File: config.mk
export PLATFORM = ihp-sg13g2
export DESIGN_NAME = pipe_hazard_ctrl
export DESIGN_NICKNAME = d
export VERILOG_FILES = /design/src/rtl/pipe_hazard_ctrl.sv
export SDC_FILE = /design/constraint.sdc
export NUM_CORES = 1
export LEC_CHECK = 0
export CORE_AREA = 20 20 83 86
export DETAILED_ROUTE_END_ITERATION = 8
export DIE_AREA = 0 0 103 106
export DONT_BUFFER_PORTS = 1
export PLACE_DENSITY = 0.4
export SLEW_MARGIN = 5
export SYNTH_ARGS = -nofsm -noshare
export SYNTH_HDL_FRONTEND = slang
export SYNTH_SLANG_ARGS = --single-unit
export TNS_END_PERCENT = 10
File: constraint.sdc
create_clock -name clk_i -period 0.85 [get_ports clk_i]
set_input_delay 0.17 -clock clk_i [delete_from_list [all_inputs] [get_ports clk_i]]
set_output_delay 0.17 -clock clk_i [all_outputs]
set_load 0.05 [all_outputs]
File: src/rtl/pipe_hazard_ctrl.sv
// Purpose    : in-order pipeline hazard control: load-use stall, multi-cycle mul hold, taken-branch flush.
// Latency    : all outputs are combinational from state/cnt/inputs; only state, cnt (and perf counters) register.
// Backpressure: stalls are expressed as PC hold / IF-ID write disable / ID-EX hold; no handshake inputs.
//
// Ports:
//   clk_i, rst_i (async, active-low)    clock and reset
//   start_i                             level; leaves IDLE on the first edge it is seen high
//   IFID_RSaddr1_i / IFID_RSaddr2_i     rs / rt of the instruction in ID
//   IDEX_control_i / IDEX_RDaddr_i      opcode and destination of the instruction in EX
//   branch_taken_i                      beq in ID resolved taken
//   PCWrite_o                           00 PC+4, 01 hold, 10 branch target
//   IFIDWrite_o / IFIDFlush_o           IF/ID write enable / clear to no-op
//   ZeroCtrl_o                          bubble into ID/EX
//   EXHold_o                            hold ID/EX, EX unit busy, bubble into EX/MEM
//   stall_cnt_o / flush_cnt_o           saturating event counters, present only with
//                                       PIPE_HAZARD_CTRL_PERF_EN defined
// Parameter MUL_LAT (2..15): total cycles a mul occupies EX.

module pipe_hazard_ctrl #(
    parameter int MUL_LAT = 3
) (
    input  logic        clk_i,
    input  logic        rst_i,
    input  logic        start_i,
    input  logic [4:0]  IFID_RSaddr1_i,
    input  logic [4:0]  IFID_RSaddr2_i,
    input  logic [3:0]  IDEX_control_i,
    input  logic [4:0]  IDEX_RDaddr_i,
    input  logic        branch_taken_i,
    output logic [1:0]  PCWrite_o,
    output logic        IFIDWrite_o,
    output logic        IFIDFlush_o,
    output logic        ZeroCtrl_o,
    output logic        EXHold_o
`ifdef PIPE_HAZARD_CTRL_PERF_EN
    ,
    output logic [15:0] stall_cnt_o,
    output logic [15:0] flush_cnt_o
`endif
);

    typedef enum logic [1:0] {
        ST_IDLE     = 2'd0,
        ST_RUN      = 2'd1,
        ST_MUL_BUSY = 2'd2
    } state_t;

    localparam logic [1:0] PC_ADV  = 2'b00;
    localparam logic [1:0] PC_HOLD = 2'b01;
    localparam logic [1:0] PC_BR   = 2'b10;

    localparam logic [3:0] OP_MUL = 4'b0100;
    localparam logic [3:0] OP_LW  = 4'b0110;

    // The RUN entry cycle is the first EX cycle of the mul, so the counter
    // covers the remaining MUL_LAT-1 cycles.
    localparam logic [3:0] MUL_CNT_INIT = 4'(MUL_LAT - 1);

    state_t     state_q, state_nxt;
    logic [3:0] cnt_q, cnt_nxt;
    logic       is_mul;
    logic       load_use;

    assign is_mul   = (IDEX_control_i == OP_MUL);
    assign load_use = (IDEX_control_i == OP_LW) && (IDEX_RDaddr_i != 5'd0) &&
                      ((IDEX_RDaddr_i == IFID_RSaddr1_i) || (IDEX_RDaddr_i == IFID_RSaddr2_i));

    always_ff @(posedge clk_i or negedge rst_i) begin
        if (!rst_i) begin
            state_q <= ST_IDLE;
            cnt_q   <= 4'd0;
        end else begin
            state_q <= state_nxt;
            cnt_q   <= cnt_nxt;
        end
    end

    always_comb begin
        state_nxt   = state_q;
        cnt_nxt     = cnt_q;
        PCWrite_o   = PC_ADV;
        IFIDWrite_o = 1'b1;
        IFIDFlush_o = 1'b0;
        ZeroCtrl_o  = 1'b0;
        EXHold_o    = 1'b0;

        case (state_q)
            ST_IDLE: begin
                PCWrite_o   = PC_HOLD;
                IFIDWrite_o = 1'b0;
                ZeroCtrl_o  = 1'b1;
                if (start_i) begin
                    state_nxt = ST_RUN;
                end
            end

            ST_RUN: begin
                // Priority: mul hold, load-use, branch, normal. A losing branch is
                // simply dropped; the frozen ID stage re-presents it.
                if (is_mul) begin
                    PCWrite_o   = PC_HOLD;
                    IFIDWrite_o = 1'b0;
                    EXHold_o    = 1'b1;
                    cnt_nxt     = MUL_CNT_INIT;
                    state_nxt   = ST_MUL_BUSY;
                end else if (load_use) begin
                    PCWrite_o   = PC_HOLD;
                    IFIDWrite_o = 1'b0;
                    ZeroCtrl_o  = 1'b1;
                end else if (branch_taken_i) begin
                    PCWrite_o   = PC_BR;
                    IFIDFlush_o = 1'b1;
                end
            end

            ST_MUL_BUSY: begin
                cnt_nxt = (cnt_q == 4'd0) ? 4'd0 : cnt_q - 4'd1;
                if (cnt_q > 4'd1) begin
                    PCWrite_o   = PC_HOLD;
                    IFIDWrite_o = 1'b0;
                    EXHold_o    = 1'b1;
                end else begin
                    // Release cycle: the last EX cycle of the mul; ID may advance
                    // or take a pending branch.
                    state_nxt = ST_RUN;
                    if (branch_taken_i) begin
                        PCWrite_o   = PC_BR;
                        IFIDFlush_o = 1'b1;
                    end
                end
            end

            default: begin
                state_nxt   = ST_IDLE;
                cnt_nxt     = 4'd0;
                PCWrite_o   = PC_HOLD;
                IFIDWrite_o = 1'b0;
                ZeroCtrl_o  = 1'b1;
            end
        endcase
    end

`ifdef PIPE_HAZARD_CTRL_PERF_EN
    logic [15:0] stall_cnt_q;
    logic [15:0] flush_cnt_q;

    always_ff @(posedge clk_i or negedge rst_i) begin
        if (!rst_i) begin
            stall_cnt_q <= 16'd0;
            flush_cnt_q <= 16'd0;
        end else begin
            // IDLE holds the PC too, but that is not a pipeline stall.
            if ((state_q != ST_IDLE) && (PCWrite_o == PC_HOLD) && (stall_cnt_q != 16'hFFFF)) begin
                stall_cnt_q <= stall_cnt_q + 16'd1;
            end
            if (IFIDFlush_o && (flush_cnt_q != 16'hFFFF)) begin
                flush_cnt_q <= flush_cnt_q + 16'd1;
            end
        end
    end

    assign stall_cnt_o = stall_cnt_q;
    assign flush_cnt_o = flush_cnt_q;
`endif

endmodule
# Word level (Yosys, flattened, before mapping)
# Cells that the tools add are included.
totals:
  in_bits: 23
  regBits: 6
  output_inout_bits: 6
op_classes:
  bitwise: 1
  reduce_logical: 8
  muxes: 27
  n_eq_ne: 9
  magnitude_cmp: 1
  add_sub_neg: 1
ops:
  columns: ["operator", "n"]
  rows:
  - ["$mux 2", 7]
  - ["$pmux 4 s3", 1]
  - ["$mux 1", 11]
  - ["$eq 5x5->1", 2]
  - ["$eq 4x3->1 const B", 2]
  - ["$mux 4", 2]
  - ["$pmux 1 s2", 4]
  - ["$ne 2x2->1 const B", 3]
  - ["$pmux 2 s3", 1]
  - ["$reduce_bool 5->1", 1]
  - ["$gt 4x1->1 const B", 1]
  - ["$logic_not 4->1", 1]
  - ["$pmux 2 s2", 1]
  - ["$sub 4x1->4 const B", 1]
  - ["$reduce_and 3->1", 1]
  - ["$eq 2x1->1 const B", 1]
  - ["$eq 2x2->1 const B", 1]
  - ["$logic_and 1x1->1", 2]
  - ["$logic_not 2->1", 1]
  - ["$reduce_and 2->1", 1]
  - ["$logic_or 1x1->1", 1]
  - ["$not 1->1", 1]

# Logic depth before layout (Yosys ltp)
# Gate-level depths: netlist (run 1).
depth:
  ltp_word: 6
  mapped_depth: 6

# Worst setup path after synthesis (run 1)
# Ideal clock, no wire load.
synth_timing:
  path_kind: "flip-flop to output port"
  start: "register state_q[0]"
  end: "output PCWrite_o[1]"
  setup_slack_ns: -0.541
  t_arrival_ns: 1.221
  stages_incl_launch_ff: 6
  path_cell_list: "dfrbpq_1 -> nor2b_1 -> nor2b_1 -> o21ai_1 -> a21oi_1 -> buf_1"
synth_via:
  elab_chain_cells: 2
  word_cells_on_any_way: 3
synth_rtl:
  columns: ["item", "line_no", "rtl"]
  rows:
  - ["start: declaration", "59", "state_t state_q, state_nxt;"]
  - ["start signal: assignment", "73", "state_q <= state_nxt;"]
  - ["$eq 2x2->1 or $eq 2x1->1 (tied branches)", "87", "case (state_q)"]
  - ["$pmux 2 s2 (*)", "87", null]
  - ["end: declaration", "30", "output logic [1:0] PCWrite_o,"]
# Mark *: on every way between the ends. The rest lies on a longest branch, timed or not.

# Worst setup path in the final report (run 1)
layout_timing:
  start: "input IDEX_RDaddr_i[2]"
  end: "output PCWrite_o[0]"
layout_via:
  elab_chain_cells: 6
  word_cells_on_any_way: 9
layout_rtl:
  columns: ["item", "line_no", "rtl"]
  rows:
  - ["start: declaration", "28", "input logic [4:0] IDEX_RDaddr_i,"]
  - ["$eq 5x5->1 or $reduce_bool 5->1 (tied branches)", "66, 65", null]
  - ["$logic_or 1x1->1 or $logic_and 1x1->1 (tied branches)", "66, 65", null]
  - ["$logic_and 1x1->1 (*)", "65", "assign load_use = (IDEX_control_i == OP_LW) && (IDEX_RDaddr_i != 5'd0) &&"]
  - ["$mux 2 (*)", "106", "end else if (load_use) begin"]
  - ["$mux 2 (*)", "100", "if (is_mul) begin"]
  - ["$pmux 2 s2 (*)", "87", null]
# Marked as above.

==> results of run 1 <==
-- flip-flops by register name, indices dropped and copies added (netlist names) --
name,cells
state_q,2
cnt_q,4
-- per-stage QoR --
stage	util (%)	worst slack, ns	area, µm²	hold WS (ns)	TNS [ns]
2_1_floorplan	-	-0.290	893	0.263	-0.915
3_3_place_gp	29.2	-0.195	1100	0.270	-1.47
3_5_place_dp	29.2	-0.222	1100	0.270	-1.54
4_1_cts	30.5	-0.228	1150	0.117	-1.17
5_1_grt	31.3	-0.261	1180	0.105	-1.38
6_report	31.3	-0.197	1180	0.114	-1.00
-- Yosys cell counts --
cell,count,area (µm²)
a21o_1,3,38.1
a21oi_1,1,9.07
a21oi_2,1,14.5
a22oi_1,2,21.7
and2_1,2,18.1
buf_1,1,7.26
dfrbpq_1,6,294
inv_1,4,21.8
inv_4,1,10.9
mux2_2,1,20.0
nand2_1,4,29.0
nand2b_1,2,18.1
nand3_1,2,18.1
nor2_1,4,29.0
nor2b_1,3,27.2
nor3_1,4,36.3
nor3_2,1,16.3
nor4_1,1,10.9
nor4_2,1,21.8
o21ai_1,7,63.5
xor2_1,10,145
-- area by class of cell --
type / instances / area (µm²)
Timing Repair Buffer: 22 / 241
Sequential cell: 6 / 301
Multi-Input combinational cell: 49 / 581
Inverter: 5 / 32.7
Fill cell: 264 / 2590
Clock buffer: 3 / 27.2
-- cell usage in the layout (no fill, tap or decap), drive strengths merged, types with 3 or more instances in the layout --
| cell | n |
|---|---|
| nor2 | 4 |
| dfrbpq | 6 |
| nor3 | 5 |
| buf | 25 |
| inv | 5 |
| nor2b | 3 |
| nand2 | 4 |
| xor2 | 10 |
| a21o | 3 |
| o21ai | 7 |
-- critical path, delay by kind of cell --
| family | cells | cell delay [ns] |
|---|---|---|
| AOI/OAI and AO/OA | 2 | 0.27 |
| xor gates and xnor gates | 1 | 0.10 |
| buffers and inverters | 1 | 0.09 |
| and+or+nand+nor | 2 | 0.25 |
-- worst paths after layout --
path,slack [ns],startpoint,endpoint,cells past startpoint
setup / recovery,-0.20,IDEX_RDaddr_i[2],PCWrite_o[0],6
hold / removal,0.11,rst_i,state_q[1],0
setup reg to reg,0.04,state_q[0],cnt_q[1],6
hold reg to reg,0.38,cnt_q[3],cnt_q[2],3
max in group asynchronous,0.71,rst_i,cnt_q[0],0
min in group clk_i,0.16,start_i,state_q[0],2
-- logic make-up after synthesis --
logic type | after synthesis | share of synthesized area (%)
simple gates | 24 | 25.8
buf+inv | 6 | 4.58
compound gates | 14 | 16.9
xor+xnor | 10 | 16.7
flops | 6 | 33.8
mux | 1 | 2.29
-- where the power goes --
part	switching (mW)	internal, mW
Combinational	0.145	0.140
Sequential	0.0141	0.420
Clock	0.0688	0.0694
-- routing by layer --
layer,GRT usage [%],vias up,wire length (µm)
Metal5,0,-,0
Metal4,0,0,0
Metal3,4.31,0,880
Metal2,6.34,196,1120
Metal1,-,259,-
-- repair_timing --
item	CTS	global route
resized for setup	6	10
setup endpoints to repair	8	8
gates cloned	0	0
pin swaps	5	9
hold buffers	0	0
==> impl_metrics.json, run 1 <==
{
  "status": "finished with violations",
  "violations": "setup timing",
  "grt_max_degree": 7,
  "final_nets": 110,
  "core_um2": 3770,
  "totalWireLength_um": 2000,
  "cts_buffer_depth": 2,
  "grtUsageTotal_pct": 2.59,
  "critPathArrivalTime_ns": 0.88,
  "setup_violations": 6,
  "path_class": "primary input to output port",
  "cp-start-kind": "primary input",
  "drv_fanout": 0,
  "die-area_um2": 10900,
  "clk_latency_ns": 0.15,
  "skew_ns": 0.00591,
  "rsz0062_at_grt": "yes",
  "power.density_nw_per_um2": 724,
  "cpPeakStageDelay_ns": 0.18,
  "synth_cells": 61,
  "crit_chain": "xor2_1 > nor3_2 > a22oi_1 > o21ai_1 > and2_1 > buf_8",
  "slew_violations": 0,
  "grt_pass1_vias": 491,
  "yosysWarnings": 1,
  "taps": 0,
  "cp_slowest_cell": "o21ai_1",
  "vdd_drop_max_mv": 2.29,
  "antenna_found_initial": 0,
  "post-place-cells": 82,
  "diodes": 0,
  "htreeDepth": 1,
  "fin_crit_sh_pct": 123,
  "cts_tree": "built",
  "detail-route-antenna-nets": 0,
  "syn_avg_cell_area_um2": 14.3,
  "grt_first_pass_wirelength_um": 2980,
  "dr.pass1.iters": 4,
  "layout_min_cycle_time_ns": 1.05,
  "syn_to_final_growth_pct": 35.8,
  "synthesis.area_um2": 871,
  "num_vias": 455,
  "final.setup.worst_slack_ns": -0.197,
  "wl_per_cell_um": 23.5,
  "first_iter_violations": 8,
  "cts.sinks": 6,
  "fmax_mhz": 955,
  "hold_path.class": "primary input to asynchronous set/reset pin",
  "start_util_pct": 23.1,
  "path_max_fanout": 3,
  "die_x_um": 103,
  "tightestPinTransition_ns": 0.176,
  "leakage_nw": 167,
  "cap_violations": 0,
  "cts-root-buf": "buf_2",
  "clk_pin_slew_ns": 0.04,
  "rows": 16,
  "gp_congestion": 0.529,
  "drcViolationCount": 0,
  "die_h_um": 106,
  "vias_per_cell": 5.35,
  "port_buffers": 0,
  "cts_buffers": 3,
  "fin_cells": 85,
  "seq_area_frac_synth_pct": 33.8,
  "drive_above_1_share_pct": 36.5,
  "end_kind": "output port",
  "grt.overflow.total": 0,
  "worstPathRequired_ns": 0.68,
  "ys_types": 21,
  "hpwl_um": 1770,
  "slew_headroom_pct": 93.0,
  "design_power_total_mw": 0.857,
  "timing_hold_violations_final": 0,
  "ios": 29,
  "syn_nets": 84,
  "cts_setup_buffers": 0,
  "synth_seq_cells": 6
}
Note: power is estimated with default switching activity, not from simulation.
==> run 2, diff against run 1 <==
--- a/config.mk
+++ b/config.mk
@@ -9,7 +9,7 @@
 export DETAILED_ROUTE_END_ITERATION = 8
 export DIE_AREA = 0 0 103 106
 export DONT_BUFFER_PORTS = 1
-export PLACE_DENSITY = 0.4
+export PLACE_DENSITY = 0.39
 export SLEW_MARGIN = 5
 export SYNTH_ARGS = -nofsm -noshare
 export SYNTH_HDL_FRONTEND = slang
==> constraint.sdc (replaced) <==
create_clock -name clk_i -period 1.3 [get_ports clk_i]
set_input_delay 0.26 -clock clk_i [delete_from_list [all_inputs] [get_ports clk_i]]
set_output_delay 0.26 -clock clk_i [all_outputs]
set_load 0.05 [all_outputs]
==> impl_metrics.json, run 2 (synthesis results as in run 1) <==
{
  "num_vias": 420,
  "largest_reg_flops": 4,
  "grt_use_metal2_pct": 6.53,
  "drcViolationCount": 0,
  "cts.sinks": 6,
  "finalInstanceArea_um2": 1010,
  "cp-start-kind": "primary input",
  "dr.pass1.iters": 2,
  "end_kind": "output port",
  "gp_congestion": 0.524,
  "drv_fanout": 0,
  "status": "finished clean",
  "cts_tree": "built",
  "start_util_pct": 23.1,
  "clk_pin_slew_ns": 0.04,
  "taps": 0,
  "regArea_um2": 296,
  "leakage_nw": 176,
  "layout_min_cycle_time_ns": 1.24,
  "hold_path.class": "primary input to asynchronous set/reset pin",
  "final_nets": 94,
  "worstPathRequired_ns": 1.04,
  "clk_latency_ns": 0.14,
  "die_x_um": 103,
  "skew_ns": 0.000643,
  "hpwl_um": 1680,
  "metal3_usage_pct": 4.15,
  "mostFrequentLayoutCell": "xor2_1",
  "die-area_um2": 10900,
  "rrSetupSlack_ns": 0.45,
  "grt_pass1_vias": 444,
  "grt.metal4_usage_pct": 0.0460,
  "timing_hold_violations_final": 0,
  "cap_violations": 0,
  "cts-root-buf": "buf_2",
  "top_register": "cnt_q",
  "top_usage_layer": "Metal2",
  "final_cell_mix": "xor2_1, o21ai_1, dfrbpq_1",
  "syn_to_final_growth_pct": 15.8,
  "largest_registers": "cnt_q x4, state_q x2",
  "port_buffers": 0,
  "detailedPlace.worstSlack_ns": 0.0182,
  "setup_violations": 0,
  "cts_buffer_depth": 2,
  "wl_metal4_um": 24,
  "cts_buffers": 3,
  "fmax_mhz": 809,
  "tightestPinTransition_ns": 0.168,
  "first_iter_violations": 6,
  "final.setup.worst_slack_ns": 0.0643,
  "metal3_length_um": 909,
  "grtUsageTotal_pct": 2.59,
  "nFillCells": 273,
  "ios": 29,
  "grt_first_pass_wirelength_um": 2940,
  "grt.overflow.total": 0,
  "wl_per_cell_um": 28.3,
  "drive_above_1_share_pct": 26.1,
  "rows": 16,
  "fin_crit_sh_pct": 95.1,
  "vdd_drop_max_mv": 1.22,
  "vias_per_cell": 6.09,
  "antenna_found_initial": 0,
  "path_class": "primary input to output port",
  "design_power_total_mw": 0.529,
  "totalWireLength_um": 1950,
  "power.density_nw_per_um2": 524,
  "core_um2": 3770,
  "detail-route-antenna-nets": 0,
  "slew_violations": 0,
  "cpPeakStageDelay_ns": 0.11,
  "placed_area_um2": 962,
  "htreeDepth": 1,
  "grt_max_degree": 7,
  "die_h_um": 106,
  "critPathArrivalTime_ns": 0.98,
  "metal2_length_um": 1020,
  "worst-path-buf-inv": 2,
  "multi_input_area_um2": 552,
  "slew_headroom_pct": 93.3,
  "crit_chain": "xor2_1 > nor3_2 > a22oi_1 > o21ai_1 > buf_2 > and2_1 > buf_8",
  "cp_slowest_cell": "buf_2",
  "setup_tns_ns": 0,
  "diodes": 0,
  "path_max_fanout": 3,
  "crit_family": "simple AND/OR/NAND/NOR gates"
}
==> run 2: cell types whose count changed in the layout (fill, tap and decap cells not counted), moves of 2 or more <==
cell | previous run | this run
buf_1 | 12 | 1
buf_2 | 8 | 4
dfrbpq_1 | 2 | 5
dfrbpq_2 | 4 | 1
nor2b_1 | 0 | 2
nor2b_2 | 3 | 1
nor3_1 | 2 | 4
nor3_2 | 3 | 1
==> run 2: power breakdown <==
| part | internal (mW) | switching, mW |
|---|---|---|
| registers | 0.272 | 0.0142 |
| clock network | 0.0453 | 0.0422 |
| logic | 0.0729 | 0.0818 |
| total | 0.390 | 0.138 |
==> run 2: final timing paths <==
check                                       from            to  cells after the start
worst max-delay path            IDEX_RDaddr_i[1]  PCWrite_o[0]                      7
worst min-delay path                       rst_i      cnt_q[2]                      0
worst max register to register        state_q[1]      cnt_q[1]                      4
worst min register to register          cnt_q[3]      cnt_q[3]                      2
max in group asynchronous                  rst_i      cnt_q[1]                      0
min in group clk_i                       start_i    state_q[0]                      2
==> run 2: worst register-to-register path, stage by stage, from the launching register on <==
cell and delay, ns:
dfrbpq_1 0.25, nand2b_1 0.13, nor2_1 0.17, o21ai_1 0.08, a22oi_1 0.09
==> run 2: per-stage QoR <==
step	hold slack (ns)	util [%]	cells
2_1_floorplan	0.263	-	61
3_3_place_gp	0.284	25.5	65
3_5_place_dp	0.284	25.5	65
4_1_cts	0.206	26.3	68
5_1_grt	0.195	26.7	69
6_report	0.209	26.7	69
==> run 2: cell type report <==
class | count | share of cell area [%]
clock buffers | 3 | 2.70
inverters | 5 | 3.24
multi-input cells | 49 | 54.7
flip-flops and latches | 6 | 29.3
repair buffers | 6 | 10.1
==> run 2: per-layer routing <==
metal | part of all wire (%) | up-vias
Metal1 | - | 228
Metal2 | 52 | 186
Metal3 | 47 | 6
Metal4 | 1.2 | 0
Metal5 | 0 | -
==> run 2: what timing repair did <==
item,4_1_cts,5_1_grt
hold buffers,0,0
setup endpoints to repair,3,5
setup buffers,0,1
pin swaps,0,1
hold endpoints to repair,0,0
resized for setup,1,3
==> run 3, diff against run 2 <==
--- a/config.mk
+++ b/config.mk
@@ -10,6 +10,7 @@
 export DIE_AREA = 0 0 103 106
 export DONT_BUFFER_PORTS = 1
 export PLACE_DENSITY = 0.39
+export RECOVER_POWER = 100
 export SLEW_MARGIN = 5
 export SYNTH_ARGS = -nofsm -noshare
 export SYNTH_HDL_FRONTEND = slang
==> impl_metrics.json, run 3 (synthesis results as in run 1) <==
{
  "critPathArrivalTime_ns": 0.98,
  "design_power_total_mw": 0.522,
  "path_class": "primary input to output port",
  "worstPathRequired_ns": 1.04,
  "path_max_fanout": 3,
  "leakage_nw": 176,
  "tightestPinTransition_ns": 0.226,
  "diodes": 0,
  "final_nets": 94,
  "timing_hold_violations_final": 0,
  "cts_buffers": 3,
  "setup_tns_ns": 0,
  "detailedPlace.worstSlack_ns": 0.0182,
  "cp-start-kind": "primary input",
  "clk_latency_ns": 0.15,
  "fin_hold_ws_ns": 0.207,
  "drcViolationCount": 0,
  "setup_violations": 0,
  "skew_ns": 0.00131,
  "power.density_nw_per_um2": 528,
  "status": "finished clean",
  "grt_first_pass_wirelength_um": 2940,
  "antenna_found_initial": 0,
  "hold_path.class": "primary input to asynchronous set/reset pin",
  "grt_pass1_vias": 444,
  "rows": 16,
  "fmax_mhz": 809,
  "port_buffers": 0,
  "taps": 0,
  "num_vias": 411,
  "top_register": "cnt_q",
  "layout_min_cycle_time_ns": 1.24,
  "drv_fanout": 0,
  "final_cell_mix": "xor2_1, o21ai_1, buf_2, dfrbpq_1",
  "clk_pin_slew_ns": 0.04,
  "gp_congestion": 0.524,
  "vdd_drop_max_mv": 1.22,
  "fin_crit_sh_pct": 95.1,
  "start_util_pct": 23.1,
  "slew_violations": 0,
  "cap_violations": 0,
  "wl_per_cell_um": 28.4,
  "die_h_um": 106,
  "grtUsageTotal_pct": 2.59,
  "syn_to_final_growth_pct": 13.5,
  "vias_per_cell": 5.96,
  "largest_registers": "cnt_q x4, state_q x2",
  "largest_reg_flops": 4,
  "htreeDepth": 1,
  "die-area_um2": 10900,
  "cts_buffer_depth": 2,
  "grt.overflow.total": 0,
  "grt_max_degree": 7,
  "detail-route-antenna-nets": 0,
  "hpwl_um": 1680,
  "drive_above_1_share_pct": 24.6,
  "mostFrequentLayoutCell": "xor2_1",
  "cts.sinks": 6,
  "core_um2": 3770,
  "dr.pass1.iters": 2,
  "die_x_um": 103,
  "first_iter_violations": 8,
  "totalWireLength_um": 1960,
  "end_kind": "output port",
  "cts_tree": "built",
  "nFillCells": 274,
  "final.setup.worst_slack_ns": 0.0637,
  "finalCoreUtilization_pct": 26.2,
  "slew_headroom_pct": 91.0,
  "ios": 29,
  "cts-root-buf": "buf_2"
}
==> run 3: changes by cell type in the layout (fill, tap and decap cells not counted) <==
cell and change:
buf_2 +1, buf_8 -1, a21oi_2 -1, a21oi_1 +1
==> run 3: final cells by class <==
type                            count  area, µm²  area share, %
Clock buffer                        3       27.2           2.75
Sequential cell                     6        296           29.9
Inverter                            5       32.7           3.30
Multi-Input combinational cell     49        546           55.2
Timing Repair Buffer                6       87.1           8.81
==> run 3: critical path: stages <==
cell     delay, ns
xor2_1        0.10
nor3_2        0.10
a22oi_1       0.10
o21ai_1       0.10
buf_2         0.11
and2_1        0.11
buf_8         0.09
==> run 3: worst paths after layout <==
path / startpoint / endpoint / slack (ns) / cells past startpoint
min in group clk_i: start_i / state_q[0] / 0.25 / 2
max in group asynchronous: rst_i / cnt_q[1] / 1.07 / 0
worst max register to register: state_q[1] / cnt_q[1] / 0.47 / 4
worst max-delay path: IDEX_RDaddr_i[1] / PCWrite_o[0] / 0.06 / 7
worst min-delay path: rst_i / cnt_q[2] / 0.21 / 0
worst min register to register: cnt_q[3] / cnt_q[3] / 0.29 / 2
==> run 3: per-stage QoR <==
stage                     instances  area, µm²
after floorplan                  61        893
after global placement           65        962
after detailed placement         65        962
after CTS                        68        992
after global routing             69        989
final                            69        989
==> run 3: layer usage <==
| metal | up-vias | wire length [µm] | GRT usage (%) |
|---|---|---|---|
| Metal1 | 228 | - | - |
| Metal2 | 181 | 1040 | 6.53 |
| Metal3 | 2 | 915 | 4.15 |
| Metal4 | 0 | 3 | 0.0460 |
| Metal5 | - | 0 | 0 |
==> run 3: what timing repair did <==
item,CTS,global route
hold buffers,0,0
setup endpoints to repair,3,5
gates resized for setup,1,3
setup buffers,0,1
pin swaps,0,1
==> run 3: report_power, final <==
part	switching [mW]	internal, mW
Sequential	0.0138	0.272
Combinational	0.0806	0.0664
Clock	0.0438	0.0454
Total	0.138	0.384
